**config.mk**
```make
export PLATFORM = ihp-sg13g2
export DESIGN_NAME = uart_frame_loader_flat
export DESIGN_NICKNAME = d
export VERILOG_FILES = /design/src/rtl/uart_frame_loader_if.sv /design/src/rtl/uart_frame_loader.sv /design/src/flat_wrapper.sv
export SDC_FILE = /design/constraint.sdc
export NUM_CORES = 1
export LEC_CHECK = 0
export ABC_AREA = 1
export BUFFER_PORTS_ARGS = -buffer_cell sg13g2_buf_2
export CORE_MARGIN = 35
export CORE_UTILIZATION = 30
export CTS_CLUSTER_DIAMETER = 150
export DETAILED_ROUTE_END_ITERATION = 12
export RECOVER_POWER = 25
export SLEW_MARGIN = 20
export SYNTH_ARGS = -nofsm -noshare
export SYNTH_HDL_FRONTEND = slang
export SYNTH_SLANG_ARGS = --single-unit
```
**constraint.sdc**
```tcl
create_clock -name clk -period 3.5 [get_ports clk]
set_input_delay 0.7 -clock clk [delete_from_list [all_inputs] [get_ports clk]]
set_output_delay 0.7 -clock clk [all_outputs]
set_load 0.02 [all_outputs]
```
**src/rtl/uart_frame_loader_if.sv**
```systemverilog
// Bundle of the loader's receive, clue-RAM, load-report and reply signals.
// master: the loader itself; slave: the surrounding uart_rx/RAM/solver/uart_tx side.
interface uart_frame_loader_if #(
  parameter int ADDR_WIDTH = 8
) ();
  logic                  rx_valid;
  logic [7:0]            rx_data;
  logic                  mem_we;
  logic [ADDR_WIDTH-1:0] mem_addr;
  logic [7:0]            mem_data;
  logic                  load_valid;
  logic [7:0]            rows;
  logic [7:0]            cols;
  logic [7:0]            clue_len;
  logic                  tx_valid;
  logic                  tx_ready;
  logic [7:0]            tx_data;
  logic [7:0]            err_count;

  modport master (
    input  rx_valid, rx_data, tx_ready,
    output mem_we, mem_addr, mem_data, load_valid, rows, cols, clue_len,
           tx_valid, tx_data, err_count
  );

  modport slave (
    output rx_valid, rx_data, tx_ready,
    input  mem_we, mem_addr, mem_data, load_valid, rows, cols, clue_len,
           tx_valid, tx_data, err_count
  );
endinterface

```
**src/rtl/uart_frame_loader.sv**
```systemverilog
// Frame parser: SYNC, ROWS, COLS, LEN, LEN clue bytes, checksum.
// Streams clues into the clue RAM, reports good frames, replies ACK/NAK.
module uart_frame_loader #(
  parameter logic [7:0] SYNC_BYTE      = 8'hA5,
  parameter int         MAX_DIM        = 16,
  parameter int         ADDR_WIDTH     = 8,
  parameter int         TIMEOUT_CYCLES = 10_000_000,
  parameter logic [7:0] ACK_BYTE       = 8'h06,
  parameter logic [7:0] NAK_BYTE       = 8'h15
) (
  input  logic                clk,
  input  logic                rst_n,
  uart_frame_loader_if.master bus
);

  localparam int         TW        = (TIMEOUT_CYCLES > 1) ? $clog2(TIMEOUT_CYCLES + 1) : 1;
  localparam logic [7:0] MAX_DIM_B = 8'(MAX_DIM);

  typedef enum logic [2:0] {
    IDLE, GET_ROWS, GET_COLS, GET_LEN, PAYLOAD, CHECK, REPLY
  } state_t;

  state_t state_q, state_d;

  logic                  mem_we_q, mem_we_d;
  logic [ADDR_WIDTH-1:0] mem_addr_q, mem_addr_d;
  logic [7:0]            mem_data_q, mem_data_d;
  logic                  load_valid_q, load_valid_d;
  logic [7:0]            rows_q, rows_d, cols_q, cols_d, len_q, len_d;
  logic                  tx_valid_q, tx_valid_d;
  logic [7:0]            tx_data_q, tx_data_d;
  logic [7:0]            err_q, err_d;
  logic [7:0]            rows_sh_q, rows_sh_d, cols_sh_q, cols_sh_d, len_sh_q, len_sh_d;
  logic [7:0]            sum_q, sum_d;
  logic [7:0]            idx_q, idx_d;
  logic [TW-1:0]         tmo_q, tmo_d;

  logic rxv, in_frame, tmo_hit, hdr_ok, last_payload;
  logic [7:0] err_inc;

  assign rxv          = bus.rx_valid;
  assign in_frame     = (state_q != IDLE) && (state_q != REPLY);
  assign tmo_hit      = in_frame && !rxv && (tmo_q == TW'(TIMEOUT_CYCLES - 1));
  assign hdr_ok       = (rows_sh_q != 8'd0) && (rows_sh_q <= MAX_DIM_B) &&
                        (cols_sh_q != 8'd0) && (cols_sh_q <= MAX_DIM_B);
  assign last_payload = (idx_q == len_sh_q - 8'd1);
  assign err_inc      = (err_q == 8'hFF) ? err_q : err_q + 8'd1;

  // State register
  always_ff @(posedge clk) begin
    if (!rst_n) state_q <= IDLE;
    else        state_q <= state_d;
  end

  // Next-state: frame sequencing plus the inter-byte timeout escape
  always_comb begin
    state_d = state_q;
    if (tmo_hit) begin
      state_d = IDLE;
    end else begin
      case (state_q)
        IDLE:     if (rxv && bus.rx_data == SYNC_BYTE) state_d = GET_ROWS;
        GET_ROWS: if (rxv) state_d = GET_COLS;
        GET_COLS: if (rxv) state_d = GET_LEN;
        GET_LEN:  if (rxv) state_d = (bus.rx_data == 8'd0) ? CHECK : PAYLOAD;
        PAYLOAD:  if (rxv && last_payload) state_d = CHECK;
        CHECK:    if (rxv) state_d = REPLY;
        REPLY:    if (tx_valid_q && bus.tx_ready) state_d = IDLE;
        default:  state_d = IDLE;
      endcase
    end
  end

  // Output/datapath next values: shadows, checksum, RAM writes, reply, counters
  always_comb begin
    mem_we_d     = 1'b0;
    load_valid_d = 1'b0;
    mem_addr_d   = mem_addr_q;
    mem_data_d   = mem_data_q;
    rows_d       = rows_q;
    cols_d       = cols_q;
    len_d        = len_q;
    tx_valid_d   = tx_valid_q;
    tx_data_d    = tx_data_q;
    err_d        = err_q;
    rows_sh_d    = rows_sh_q;
    cols_sh_d    = cols_sh_q;
    len_sh_d     = len_sh_q;
    sum_d        = sum_q;
    idx_d        = idx_q;
    tmo_d        = (in_frame && !rxv && !tmo_hit) ? tmo_q + 1'b1 : '0;

    case (state_q)
      IDLE: if (rxv && bus.rx_data == SYNC_BYTE) begin
        sum_d = '0;
        idx_d = '0;
      end
      GET_ROWS: if (rxv) begin
        rows_sh_d = bus.rx_data;
        sum_d     = sum_q + bus.rx_data;
      end
      GET_COLS: if (rxv) begin
        cols_sh_d = bus.rx_data;
        sum_d     = sum_q + bus.rx_data;
      end
      GET_LEN: if (rxv) begin
        len_sh_d = bus.rx_data;
        sum_d    = sum_q + bus.rx_data;
        idx_d    = '0;
      end
      PAYLOAD: if (rxv) begin
        sum_d = sum_q + bus.rx_data;
        idx_d = idx_q + 8'd1;
        if (hdr_ok) begin
          mem_we_d   = 1'b1;
          mem_addr_d = ADDR_WIDTH'(idx_q);
          mem_data_d = bus.rx_data;
        end
      end
      CHECK: if (rxv) begin
        tx_valid_d = 1'b1;
        if (hdr_ok && bus.rx_data == sum_q) begin
          rows_d       = rows_sh_q;
          cols_d       = cols_sh_q;
          len_d        = len_sh_q;
          load_valid_d = 1'b1;
          tx_data_d    = ACK_BYTE;
        end else begin
          tx_data_d = NAK_BYTE;
          err_d     = err_inc;
        end
      end
      REPLY: if (tx_valid_q && bus.tx_ready) tx_valid_d = 1'b0;
      default: ;
    endcase

    if (tmo_hit) err_d = err_inc;
  end

  // Datapath registers
  always_ff @(posedge clk) begin
    if (!rst_n) begin
      mem_we_q     <= 1'b0;
      mem_addr_q   <= '0;
      mem_data_q   <= '0;
      load_valid_q <= 1'b0;
      rows_q       <= '0;
      cols_q       <= '0;
      len_q        <= '0;
      tx_valid_q   <= 1'b0;
      tx_data_q    <= '0;
      err_q        <= '0;
      rows_sh_q    <= '0;
      cols_sh_q    <= '0;
      len_sh_q     <= '0;
      sum_q        <= '0;
      idx_q        <= '0;
      tmo_q        <= '0;
    end else begin
      mem_we_q     <= mem_we_d;
      mem_addr_q   <= mem_addr_d;
      mem_data_q   <= mem_data_d;
      load_valid_q <= load_valid_d;
      rows_q       <= rows_d;
      cols_q       <= cols_d;
      len_q        <= len_d;
      tx_valid_q   <= tx_valid_d;
      tx_data_q    <= tx_data_d;
      err_q        <= err_d;
      rows_sh_q    <= rows_sh_d;
      cols_sh_q    <= cols_sh_d;
      len_sh_q     <= len_sh_d;
      sum_q        <= sum_d;
      idx_q        <= idx_d;
      tmo_q        <= tmo_d;
    end
  end

  assign bus.mem_we     = mem_we_q;
  assign bus.mem_addr   = mem_addr_q;
  assign bus.mem_data   = mem_data_q;
  assign bus.load_valid = load_valid_q;
  assign bus.rows       = rows_q;
  assign bus.cols       = cols_q;
  assign bus.clue_len   = len_q;
  assign bus.tx_valid   = tx_valid_q;
  assign bus.tx_data    = tx_data_q;
  assign bus.err_count  = err_q;

endmodule

```
**src/flat_wrapper.sv**
```systemverilog
// flat-port wrapper written by rule: the top's interface ports become plain ports
module uart_frame_loader_flat 
#(
  parameter logic [7:0] SYNC_BYTE      = 8'hA5,
  parameter int         MAX_DIM        = 16,
  parameter int         ADDR_WIDTH     = 8,
  parameter int         TIMEOUT_CYCLES = 10_000_000,
  parameter logic [7:0] ACK_BYTE       = 8'h06,
  parameter logic [7:0] NAK_BYTE       = 8'h15
)
  (clk, rst_n, bus_rx_valid, bus_rx_data, bus_tx_ready, bus_mem_we, bus_mem_addr, bus_mem_data, bus_load_valid, bus_rows, bus_cols, bus_clue_len, bus_tx_valid, bus_tx_data, bus_err_count);
  uart_frame_loader_if #(.ADDR_WIDTH(ADDR_WIDTH)) bus_i ();
  input  logic clk;
  input  logic rst_n;
  input wire logic [$bits(bus_i.rx_valid)-1:0] bus_rx_valid;
  input wire logic [$bits(bus_i.rx_data)-1:0] bus_rx_data;
  input wire logic [$bits(bus_i.tx_ready)-1:0] bus_tx_ready;
  output wire logic [$bits(bus_i.mem_we)-1:0] bus_mem_we;
  output wire logic [$bits(bus_i.mem_addr)-1:0] bus_mem_addr;
  output wire logic [$bits(bus_i.mem_data)-1:0] bus_mem_data;
  output wire logic [$bits(bus_i.load_valid)-1:0] bus_load_valid;
  output wire logic [$bits(bus_i.rows)-1:0] bus_rows;
  output wire logic [$bits(bus_i.cols)-1:0] bus_cols;
  output wire logic [$bits(bus_i.clue_len)-1:0] bus_clue_len;
  output wire logic [$bits(bus_i.tx_valid)-1:0] bus_tx_valid;
  output wire logic [$bits(bus_i.tx_data)-1:0] bus_tx_data;
  output wire logic [$bits(bus_i.err_count)-1:0] bus_err_count;
  assign bus_i.rx_valid = bus_rx_valid;
  assign bus_i.rx_data = bus_rx_data;
  assign bus_i.tx_ready = bus_tx_ready;
  assign bus_mem_we = bus_i.mem_we;
  assign bus_mem_addr = bus_i.mem_addr;
  assign bus_mem_data = bus_i.mem_data;
  assign bus_load_valid = bus_i.load_valid;
  assign bus_rows = bus_i.rows;
  assign bus_cols = bus_i.cols;
  assign bus_clue_len = bus_i.clue_len;
  assign bus_tx_valid = bus_i.tx_valid;
  assign bus_tx_data = bus_i.tx_data;
  assign bus_err_count = bus_i.err_count;
  uart_frame_loader #(.SYNC_BYTE(SYNC_BYTE), .MAX_DIM(MAX_DIM), .ADDR_WIDTH(ADDR_WIDTH), .TIMEOUT_CYCLES(TIMEOUT_CYCLES), .ACK_BYTE(ACK_BYTE), .NAK_BYTE(NAK_BYTE)) u_core (.clk(clk), .rst_n(rst_n), .bus(bus_i));
endmodule
```
== Yosys cells after proc, flatten, opt, wreduce, memory -nomap -nowiden ==
Index checks and enable logic that the tools add are counted.

* ROM bits: 0
* Output and inout bits: 59
* Bits in latches: 0
* Input bits: 12
* Memories: 0
* Register bits: 126
* Memory bits (writable): 0
* Word-level logic and storage cells: 112

* Div/mod/pow operators: 0
* $add $sub $neg: 5
* Reduce and logical (&&, ||, !) cells: 39
* Multiply operators: 0
* Bitwise operators: 1
* Magnitude comparators: 2
* Shift operators: 0
* Equality and inequality tests: 22
* Muxes and demuxes: 26

{| class="wikitable"
|+ Operator list
! cell !! count
|-
| $mux 8 || 9
|-
| $add 24x1->24 const B || 1
|-
| $eq 24x24->1 const B || 1
|-
| $pmux 8 s3 || 1
|-
| $mux 3 || 7
|-
| $pmux 3 s7 || 1
|-
| $reduce_and 3->1 || 7
|-
| $add 8x1->8 const B || 2
|-
| $eq 8x8->1 || 2
|-
| $eq 8x8->1 const B || 2
|-
| $le 8x5->1 const B || 2
|-
| $pmux 8 s2 || 1
|-
| $reduce_bool 8->1 || 2
|-
| $logic_and 1x1->1 || 11
|-
| $ne 2x1->1 const B || 5
|-
| $ne 2x2->1 const B || 5
|-
| $reduce_and 2->1 || 5
|-
| $eq 3x3->1 const B || 3
|-
| $add 8x8->8 || 1
|-
| $logic_not 8->1 || 1
|-
| $reduce_bool 2->1 || 4
|-
| $sub 8x1->8 const B || 1
|-
| $reduce_and 7->1 || 1
|-
| $eq 3x2->1 const B || 2
|-
| other kinds (12) || 18
|}

== Logic depth before layout (Yosys ltp) ==
Gate-level depths: netlist of the first run.

* Word-level depth: 9
* Gate-level depth with buffers: 16
* Gate-level depth less buffers: 16

== Worst setup path before layout of the first run ==
Ideal clock, no wire load.

* Kind: input port to flip-flop
* Start: in bus_rx_data[6]
* End: reg u_core.idx_q[7]
* Path slack: 1413 ps
* Library setup time: 123 ps
* Stages: 13
* Data arrival time: 1963 ps
* Buffers on the path: 1
* Required time: 3377 ps
* Cell sequence: buf_1 nor4_1 inv_1 o21ai_1 nand2_1 nor3_1 nand2_1 nor2_1 nand2_1 nor2_1 nand2_1 o21ai_1 a21oi_1

* Word-level cells in the longest chain between the ends: 4

{| class="wikitable"
|+ RTL lines
! item !! line !! text
|-
| from (decl) || flat_wrapper.sv:16 || <nowiki>input wire logic [$bits(bus_i.rx_data)-1:0] bus_rx_data;</nowiki>
|-
| $eq 8x8->1 || uart_frame_loader.sv:94 || <nowiki>IDLE: if (rxv && bus.rx_data == SYNC_BYTE) begin</nowiki>
|-
| $logic_and 1x1->1 || uart_frame_loader.sv:94 ||
|-
| $ne 2x1->1 (no source line) || - ||
|-
| $reduce_and 4->1 (no source line) || - ||
|-
| to (signal assigned) || uart_frame_loader.sv:174 || <nowiki>idx_q <= idx_d;</nowiki>
|-
| to (decl) || uart_frame_loader.sv:35 || <nowiki>logic [7:0] idx_q, idx_d;</nowiki>
|}

Every way passes these cells.
A chain may end at the register's enable or synchronous reset.

== Worst setup path after layout of the first run ==
* Start: reg u_core.tmo_q[0]
* End: reg u_core.tmo_q[23]

* Word-level cells in the longest chain between the ends: 5
* Elaborated cells on any way between the ends: 6
* Classes of those cells: add/sub: 1; eq/ne: 1; reduce/logical: 4

{| class="wikitable"
|+ RTL lines
! item !! line !! text
|-
| from (decl) || uart_frame_loader.sv:36 || <nowiki>logic [TW-1:0] tmo_q, tmo_d;</nowiki>
|-
| from (signal assigned) || uart_frame_loader.sv:175 || <nowiki>tmo_q <= tmo_d;</nowiki>
|-
| parallel branches: the longest is 5 deep, another holds $add 24x1->24 || - ||
|}

Parallel ways; which one is timed is not known.

==> results of run 1 <==
[synthesized netlist by cell type, drive strengths merged]
cell      n  area share
tiehi     1     0.00070
nor4      7      0.0073
nand2    79       0.055
nand3    14       0.012
xnor2    11       0.015
and3      1      0.0012
a21oi    63       0.055
or2       2      0.0017
xor2      8       0.011
a21o      1      0.0012
tielo     1     0.00070
nand3b    2      0.0024
nor2     62       0.043
nand2b    5      0.0044
nand4    11       0.012
buf      30       0.021
and2      7      0.0061
o21ai    75       0.065
nor2b    12       0.011
nor3     47       0.044
and4      1      0.0014
a22oi     2      0.0021
dfrbpq  121        0.57
inv     109       0.057
[state kept, by name, summed over array words and instances (netlist names)]
signal and cells:
u_core.bus.mem_we 1, u_core.bus.load_valid 1, u_core.bus.rows 8, u_core.sum_q 8, u_core.bus.cols 8, u_core.rows_sh_q 8, u_core.cols_sh_q 8, u_core.tmo_q 24
u_core.bus.err_count 8, u_core.bus.tx_data 3, u_core.bus.mem_addr 8, u_core.state_q 3, u_core.bus.tx_valid 1, u_core.bus.mem_data 8, u_core.bus.clue_len 8, u_core.idx_q 8
u_core.len_sh_q 8
[per-layer routing]
metal   global-route usage  wire (um)  share of wire
Metal5                   0          0              0
Metal4                   0        215          0.010
Metal3              0.0734       9610           0.47
Metal2              0.0992      10800           0.52
[worst reg2reg max path, stage delays in order (launching register included)]
cell and delay [ns]:
dfrbpq_1 0.20, nand3_1 0.16, nor3_2 0.16, nand4_1 0.27, nor3_2 0.18, nand4_1 0.22
nor3_2 0.17, nand4_1 0.23, nor3_2 0.19, nand3_1 0.13, nand2_1 0.05, nor2b_2 0.09
[path summary, 6_finish.rpt]
| path | end | slack, ns | startpoint | cells past startpoint |
|---|---|---|---|---|
| worst max-delay path | u_core.tmo_q[23]$_SDFF_PN0_ | 1.33 | u_core.tmo_q[0]$_SDFF_PN0_ | 11 |
| worst min-delay path | u_core.bus.cols[6]$_SDFFE_PN0P_ | 0.27 | u_core.bus.cols[6]$_SDFFE_PN0P_ | 1 |
| worst max register to register | u_core.tmo_q[23]$_SDFF_PN0_ | 1.33 | u_core.tmo_q[0]$_SDFF_PN0_ | 11 |
| worst min register to register | u_core.bus.cols[6]$_SDFFE_PN0P_ | 0.27 | u_core.bus.cols[6]$_SDFFE_PN0P_ | 1 |
[power breakdown]
part           internal, mW  switching, mW
sequential             1.89        0.00582
clock                  1.36          0.529
combinational        0.0251         0.0754
[cell type report]
class / count / area (sq um) / share of cell area
clock buffers: 49 / 1500 / 0.112
clock inverters: 7 / 38.1 / 0.00285
inverters: 109 / 593 / 0.0444
multi-input cells: 410 / 3660 / 0.273
flip-flops and latches: 121 / 5930 / 0.443
tie cells: 125 / 907 / 0.0678
repair buffers: 94 / 746 / 0.0558
[per-stage QoR]
step | power (mW) | util | hold WS [ns] | setup WS, ns | std cells
after detailed placement | 2.01 | 0.353 | 0.269 | 1.08 | 859
after CTS | 3.91 | 0.398 | 0.275 | 1.33 | 915
final | 3.88 | 0.397 | 0.271 | 1.33 | 915
after floorplan | 1.98 | - | 0.260 | 1.41 | 795
after global placement | 2.01 | 0.353 | 0.268 | 1.15 | 859
after global routing | 4.01 | 0.397 | 0.284 | 1.08 | 915
[cells by family after synthesis]
logic type | Yosys count
XOR/XNOR | 19
flip-flops | 121
AO/OA/AOI/OAI | 141
buffers and inverters | 139
AND/OR/NAND/NOR | 250
other | 2
[cells in the final DEF, fill, tap and decap left out]
cell type    n
a21o_1       1
a21oi_1     63
a22oi_1      2
and2_1       7
and3_1       1
and4_1       1
buf_1       59
buf_16      16
buf_2       35
buf_8       33
dfrbpq_1   121
inv_1      116
nand2_1     79
nand2b_1     5
nand3_1     14
nand3b_1     2
nand4_1     11
nor2_1      62
nor2b_1     11
nor2b_2      1
nor3_1      43
nor3_2       4
nor4_1       7
o21ai_1     75
or2_1        2
tiehi      121
tielo        4
xnor2_1     11
xor2_1       8
==> flow_summary.ini, run 1 <==
[global_route]
antenna_found_initial = 0
gr-total-overflow = 0
grt_max_degree = 17
track_usage = 0.0426
grt_pass1_vias = 4962
grt_first_pass_wirelength_um = 32000

[timing]
maxSlewViolCount = 0
min_period_over_period = 0.621
fmax_mhz = 460
setup_violations = 0
drv_fanout = 1
min_period_ns = 2.17
rsz0062_at_grt = false
fin_skew_ns = 0.00646
max_slew_margin = 0.863
worst_slew_pin_slew_ns = 0.343
hold_violations = 0
fin_tns_setup_ns = 0

[clocking]
htree_levels = 5
root_buffer = buf_8
clock_latency_ns = 0.37
cts_hold_buf = 0
cts_setup_buffers = 0
cts_made_buffers = 49
cts_tree = done
clkSinkCount = 121
cts_buffer_depth = 3
post_cts_resized = 0
clkTransAtPathRegs_ns = 0.02

[run]
max_cap_viol_count = 0

[route]
ant_nets = 0
wl_per_cell_um = 22.5
drcViolationCount = 0
drt_first_iter_violations = 150
viasPerCell = 5.18
wl_um = 20600
first_pass_iters = 4
via_count = 4740

[run_status]
status = finished with violations
failed_checks = fanout limit

[worst_setup_path]
worst_path_most_repeated_cell = nor3_2
worstSetupStartpointType = flip-flop
worst_ep_required_time_ns = 3.75
cp-end-kind = flip-flop
path_cells = nand3_1 > nor3_2 > nand4_1 > nor3_2 > nand4_1 > nor3_2 > nand4_1 > nor3_2 > nand3_1 > nand2_1 > nor2b_2
critPathTopFamily = simple AND/OR/NAND/NOR gates
worstPathMaxFanout = 5
crit_slowest_cell = nand4_1
path_class = reg -> reg
crit_arrival_ns = 2.42
cpPeakStageDelay_ns = 0.27
worst-path-buf-inv = 0

[floorplan]
die_w_um = 256
tapCellCount = 0
rows = 48
start_util = 0.309
die_area_sq_mm = 0.0657
core_sq_mm = 0.0337
dieHeight_um = 256
io_pins = 71

[finish]
finish.instance_area_sq_mm = 0.0134
drive_above_1_share = 0.0973
num-fill-cells = 2126
syn2layout_area_growth_pct = 28.5
antenna_cells = 0
fin_nets = 922

[synthesis]
synth_cell_types = 26
synthXorXnorAreaFrac = 0.0265
synth_comb_area_leader = simple AND/OR/NAND/NOR gates
synth.avg_cell_area_sq_um = 15.5
synth_compound_area_frac = 0.124
synth_seq_cells = 121
synth_mux_area_frac = 0
syn_area_sq_mm = 0.0104
synthSimpleGateAreaFrac = 0.201
synth_cells = 672
yosys_warnings = 1
ys_seq_area_frac = 0.569

[worst_hold_path]
hold_path.class = reg -> reg

[power_and_ir_drop]
p_leak_nw = 1330
power-per-cell-area_mw_per_mm2 = 291
ir_drop_mv = 3.89

[placement]
place_area_sq_mm = 0.0119
hpwl_um = 16300
place.gp.congestion = 0.493
io_buffers = 66
Power figures use the tool's default switching activity.
==> run 2: changes to the inputs <==
==> constraint.sdc (replaced) <==
create_clock -name clk -period 1.7 [get_ports clk]
set_input_delay 0.34 -clock clk [delete_from_list [all_inputs] [get_ports clk]]
set_output_delay 0.34 -clock clk [all_outputs]
set_load 0.02 [all_outputs]
==> flow_summary.ini, run 2 (synthesis gave the netlist of run 1 again) <==
[timing]
setup_violations = 0
max_slew_margin = 0.902
drv_fanout = 1
maxSlewViolCount = 0
worst_slew_pin_slew_ns = 0.246
hold_violations = 0
fin_skew_ns = 0.00616
rsz0062_at_grt = true
min_period_ns = 1.66
fmax_mhz = 602
min_period_over_period = 0.977
setup_slack_ns = 0.0384
holdWs_ns = 0.236

[worst_setup_path]
worstPathMaxFanout = 4
ff2ff_setup_slack_ns = 0.04
crit_arrival_ns = 1.91
rr_endpoint = u_core.tmo_q[23]$_SDFF_PN0_
reg2reg_depth = 12
worstSetupStartpointType = flip-flop
cp-end-kind = flip-flop
path_class = reg -> reg
worst_ep_required_time_ns = 1.95
r2r_start = u_core.tmo_q[2]$_SDFF_PN0_

[placement]
place_area_sq_mm = 0.0124
hpwl_um = 16900
place.gp.congestion = 0.496
dp_cells = 922
pre_cts_ws_ns = -0.149
io_buffers = 66

[clocking]
cts_hold_buf = 0
clkSinkCount = 121
cts_made_buffers = 49
cts_buffer_depth = 3
cts_tree = done
clkTransAtPathRegs_ns = 0.02
clock_latency_ns = 0.36
root_buffer = buf_8
htree_levels = 5

[floorplan]
rows = 48
die_area_sq_mm = 0.0657
start_util = 0.309
tapCellCount = 0
die_w_um = 256
dieHeight_um = 256
io_pins = 71
core_sq_mm = 0.0337

[finish]
antenna_cells = 0
syn2layout_area_growth_pct = 35.6
largest_register_ffs = 24
finish.instance_area_sq_mm = 0.0141
final_cell_mix = buf_1 (125), tiehi (121), dfrbpq_1 (119)
final_cells = 990
fin_nets = 996
final_common_cell = buf_1
drive_above_1_share = 0.125
top_register = u_core.tmo_q

[run_status]
status = finished with violations
failed_checks = fanout limit

[power_and_ir_drop]
power_mw = 8.03
p_leak_nw = 1280
ir_drop_mv = 12.0
power-per-cell-area_mw_per_mm2 = 569

[global_route]
metal3_usage = 0.0720
grt_max_degree = 17
antenna_found_initial = 0
grt_use_metal2 = 0.107
top_usage_layer = Metal2
use_metal4 = 0
track_usage = 0.0439
grt_pass1_vias = 5120
grt_first_pass_wirelength_um = 33100
gr-total-overflow = 0

[route]
drcViolationCount = 0
drt_first_iter_violations = 212
first_pass_iters = 4
via_count = 4929
ant_nets = 0
viasPerCell = 4.98
wl_um = 21400
wl_per_cell_um = 21.6

[worst_hold_path]
hold_start = rst_n
hold_end = u_core.state_q[2]$_SDFFE_PP0P_
hold_path.class = in -> reg
whs_path_depth = 3

[run]
max_cap_viol_count = 0
## run 2: area by class of cell
class	instances	area, sq um
timing repair buffer	168	1340
inverter	109	597
clock inverter	7	38.1
sequential	121	5930
clock buffer	50	1510
multi-input combinational	410	3790
tie	125	907
fill	2151	19600
## run 2: worst max-delay path by stage
stage / start / to / slack [ns] / depth (start not counted)
2_1_floorplan: u_core.tmo_q[0]$_SDFF_PN0_ / u_core.tmo_q[23]$_SDFF_PN0_ / -0.07 / 11
3_3_place_gp: bus_rx_data[5] / u_core.bus.err_count[3]$_SDFFE_PN0P_ / -0.11 / 14
3_5_place_dp: bus_rx_data[5] / u_core.bus.err_count[5]$_SDFFE_PN0P_ / -0.15 / 16
4_1_cts: u_core.tmo_q[1]$_SDFF_PN0_ / u_core.tmo_q[23]$_SDFF_PN0_ / -0.009 / 11
5_1_grt: u_core.tmo_q[2]$_SDFF_PN0_ / u_core.bus.err_count[5]$_SDFFE_PN0P_ / -0.13 / 17
6_report: u_core.tmo_q[2]$_SDFF_PN0_ / u_core.tmo_q[23]$_SDFF_PN0_ / 0.04 / 12
## run 2: power by group
group          internal [mW]  switching [mW]  total [mW]
sequential              3.89          0.0123        3.91
combinational         0.0666           0.163       0.230
clock                   2.80            1.09        3.89
## run 2: critical path: stages, from the launching register on
cell      delay, ns
dfrbpq_1       0.18
nand3_1        0.12
nor3_2         0.10
nand4_1        0.15
nor3_2         0.11
nand4_1        0.15
nor3_2         0.11
nand4_1        0.15
nor3_2         0.15
buf_1          0.11
nand4_1        0.10
nand2_1        0.06
nor2b_2        0.03
## run 2: metrics by stage
step                      setup TNS [ns]  utilization
final                                  0        0.419
after global routing              -0.492        0.419
after CTS                       -0.00877        0.416
after detailed placement           -1.88        0.368
after global placement            -0.726        0.368
after floorplan                   -0.101            -
## run 2: routing by layer
layer,up-vias,wire length (um),share of wire
Metal3,69,9530,0.45
Metal2,2090,11300,0.53
Metal4,0,603,0.028
Metal1,2770,-,-
Metal5,-,0,0
## run 2: what timing repair did
| action | in CTS | in global routing |
|---|---|---|
| hold endpoints to repair | 0 | 0 |
| gates resized for setup | 0 | 28 |
| setup buffers | 9 | 6 |
| pin swaps | 3 | 13 |
| setup endpoints to repair | 1 | 32 |
==> run 3: changes to the inputs <==
--- a/config.mk
+++ b/config.mk
@@ -11,6 +11,7 @@
 export CORE_UTILIZATION = 30
 export CTS_CLUSTER_DIAMETER = 150
 export DETAILED_ROUTE_END_ITERATION = 12
+export PLACE_DENSITY = 0.49
 export RECOVER_POWER = 25
 export SLEW_MARGIN = 20
 export SYNTH_ARGS = -nofsm -noshare
==> flow_summary.ini, run 3 (synthesis gave the netlist of run 1 again) <==
[run_status]
status = finished with violations
failed_checks = fanout limit

[clocking]
cts_buffer_depth = 3
clock_latency_ns = 0.38
htree_levels = 5
root_buffer = buf_8
cts_made_buffers = 49
clkSinkCount = 121
cts_tree = done
clkTransAtPathRegs_ns = 0.02

[floorplan]
rows = 48
core_sq_mm = 0.0337
start_util = 0.309
die_w_um = 256
tapCellCount = 0
dieHeight_um = 256
die_area_sq_mm = 0.0657
io_pins = 71

[worst_setup_path]
cp-end-kind = flip-flop
critPathTopFamily = simple AND/OR/NAND/NOR gates
crit_slowest_cell = dfrbpq_2
cpPeakStageDelay_ns = 0.18
worstPathMaxFanout = 4
worst-path-buf-inv = 0
worst_path_most_repeated_cell = nor3_2
path_cells = nand3_1 > nor3_2 > nand4_1 > nor3_2 > nand4_1 > nor3_2 > nand4_1 > nor3_2 > nand3_1 > nand2_1 > nor2b_2
crit_arrival_ns = 1.92
worst_ep_required_time_ns = 1.94
path_class = reg -> reg
worstSetupStartpointType = flip-flop

[timing]
fmax_mhz = 595
setup_slack_ns = 0.0205
setup_violations = 0
drv_fanout = 1
min_period_over_period = 0.988
rsz0062_at_grt = true
maxSlewViolCount = 0
worst_slew_pin_slew_ns = 0.306
min_period_ns = 1.68
fin_skew_ns = 0.0257
hold_violations = 0
max_slew_margin = 0.878

[placement]
place.gp.congestion = 0.495
io_buffers = 66
hpwl_um = 16700
place_area_sq_mm = 0.0126
pre_cts_ws_ns = -0.0857

[global_route]
track_usage = 0.0440
gr-total-overflow = 0
grt_max_degree = 17
grt_pass1_vias = 5166
antenna_found_initial = 0
grt_first_pass_wirelength_um = 32800

[route]
viasPerCell = 4.94
first_pass_iters = 4
ant_nets = 0
drcViolationCount = 0
wl_um = 21300
via_count = 4879
wl_per_cell_um = 21.6
drt_first_iter_violations = 160

[finish]
multiInputGateArea_sq_mm = 0.00373
final_common_cell = tiehi
finish.instance_area_sq_mm = 0.0142
register_area_sq_mm = 0.00593
final_cell_mix = tiehi (121), dfrbpq_1 (117), inv_1 (114)
syn2layout_area_growth_pct = 36.5
num-fill-cells = 2132
antenna_cells = 0
drive_above_1_share = 0.130
top_register = u_core.tmo_q
largest_register_ffs = 24
fin_nets = 993

[run]
max_cap_viol_count = 0

[worst_hold_path]
hold_path.class = reg -> reg

[power_and_ir_drop]
power-per-cell-area_mw_per_mm2 = 567
p_leak_nw = 1280
ir_drop_mv = 8.81
-- run 3: changes by cell type in the layout (fill, tap and decap cells not counted), moves of 3 or more --
cell    previous run  this run
buf_1            125       111
buf_8             35        41
nor3_2            12         9
nor2_1            56        59
nor2_2             6         3
nor3_1            35        38
buf_2             40        44
-- run 3: worst register-to-register path, stage delays in order (launching register included) --
cell	delay, ns
dfrbpq_2	0.18
nand3_1	0.11
nor3_2	0.11
nand4_1	0.17
nor3_2	0.12
nand4_1	0.18
nor3_2	0.11
nand4_1	0.15
nor3_2	0.15
nand3_1	0.13
nand2_1	0.05
nor2b_2	0.09
-- run 3: worst paths after layout --
kind                                                       from                         endpoint  slack (ns)  depth (start not counted)
worst max-delay path                 u_core.tmo_q[0]$_SDFF_PN0_      u_core.tmo_q[23]$_SDFF_PN0_        0.02                         11
worst min-delay path            u_core.bus.rows[6]$_SDFFE_PN0P_  u_core.bus.rows[6]$_SDFFE_PN0P_        0.27                          1
worst max register to register       u_core.tmo_q[0]$_SDFF_PN0_      u_core.tmo_q[23]$_SDFF_PN0_        0.02                         11
worst min register to register  u_core.bus.rows[6]$_SDFFE_PN0P_  u_core.bus.rows[6]$_SDFFE_PN0P_        0.27                          1
-- run 3: area by class of cell --
type / instances / share of cell area
sequential: 121 / 0.418
multi-input combinational: 410 / 0.262
clock buffer: 50 / 0.106
timing repair buffer: 165 / 0.105
tie: 125 / 0.0638
inverter: 109 / 0.0420
clock inverter: 7 / 0.00268
-- run 3: stage by stage --
stage | utilization | setup TNS (ns) | power, mW | std cells | hold WS (ns)
2_1_floorplan | - | -0.101 | 4.08 | 795 | 0.248
3_3_place_gp | 0.375 | -0.521 | 4.18 | 927 | 0.263
3_5_place_dp | 0.375 | -0.599 | 4.18 | 927 | 0.265
4_1_cts | 0.421 | 0 | 8.13 | 984 | 0.268
5_1_grt | 0.422 | -1.54 | 8.32 | 987 | 0.239
6_report | 0.422 | 0 | 8.06 | 987 | 0.267
-- run 3: report_power, final --
part           internal [mW]  switching [mW]
combinational         0.0816           0.167
sequential              3.89          0.0108
clock                   2.80            1.10
total                   6.78            1.28
-- run 3: layer usage --
metal | track usage | vias up | wire length [um]
Metal5 | 0 | - | 0
Metal4 | 0 | 0 | 148
Metal3 | 0.0824 | 41 | 10700
Metal2 | 0.0943 | 2068 | 10500
Metal1 | - | 2770 | -
-- run 3: timing repair --
action | 4_1_cts | 5_1_grt
setup buffers | 0 | 4
cloned | 0 | 0
setup endpoints to repair | 1 | 25
pin swaps | 0 | 11
resized for setup | 1 | 17
hold buffers | 0 | 0
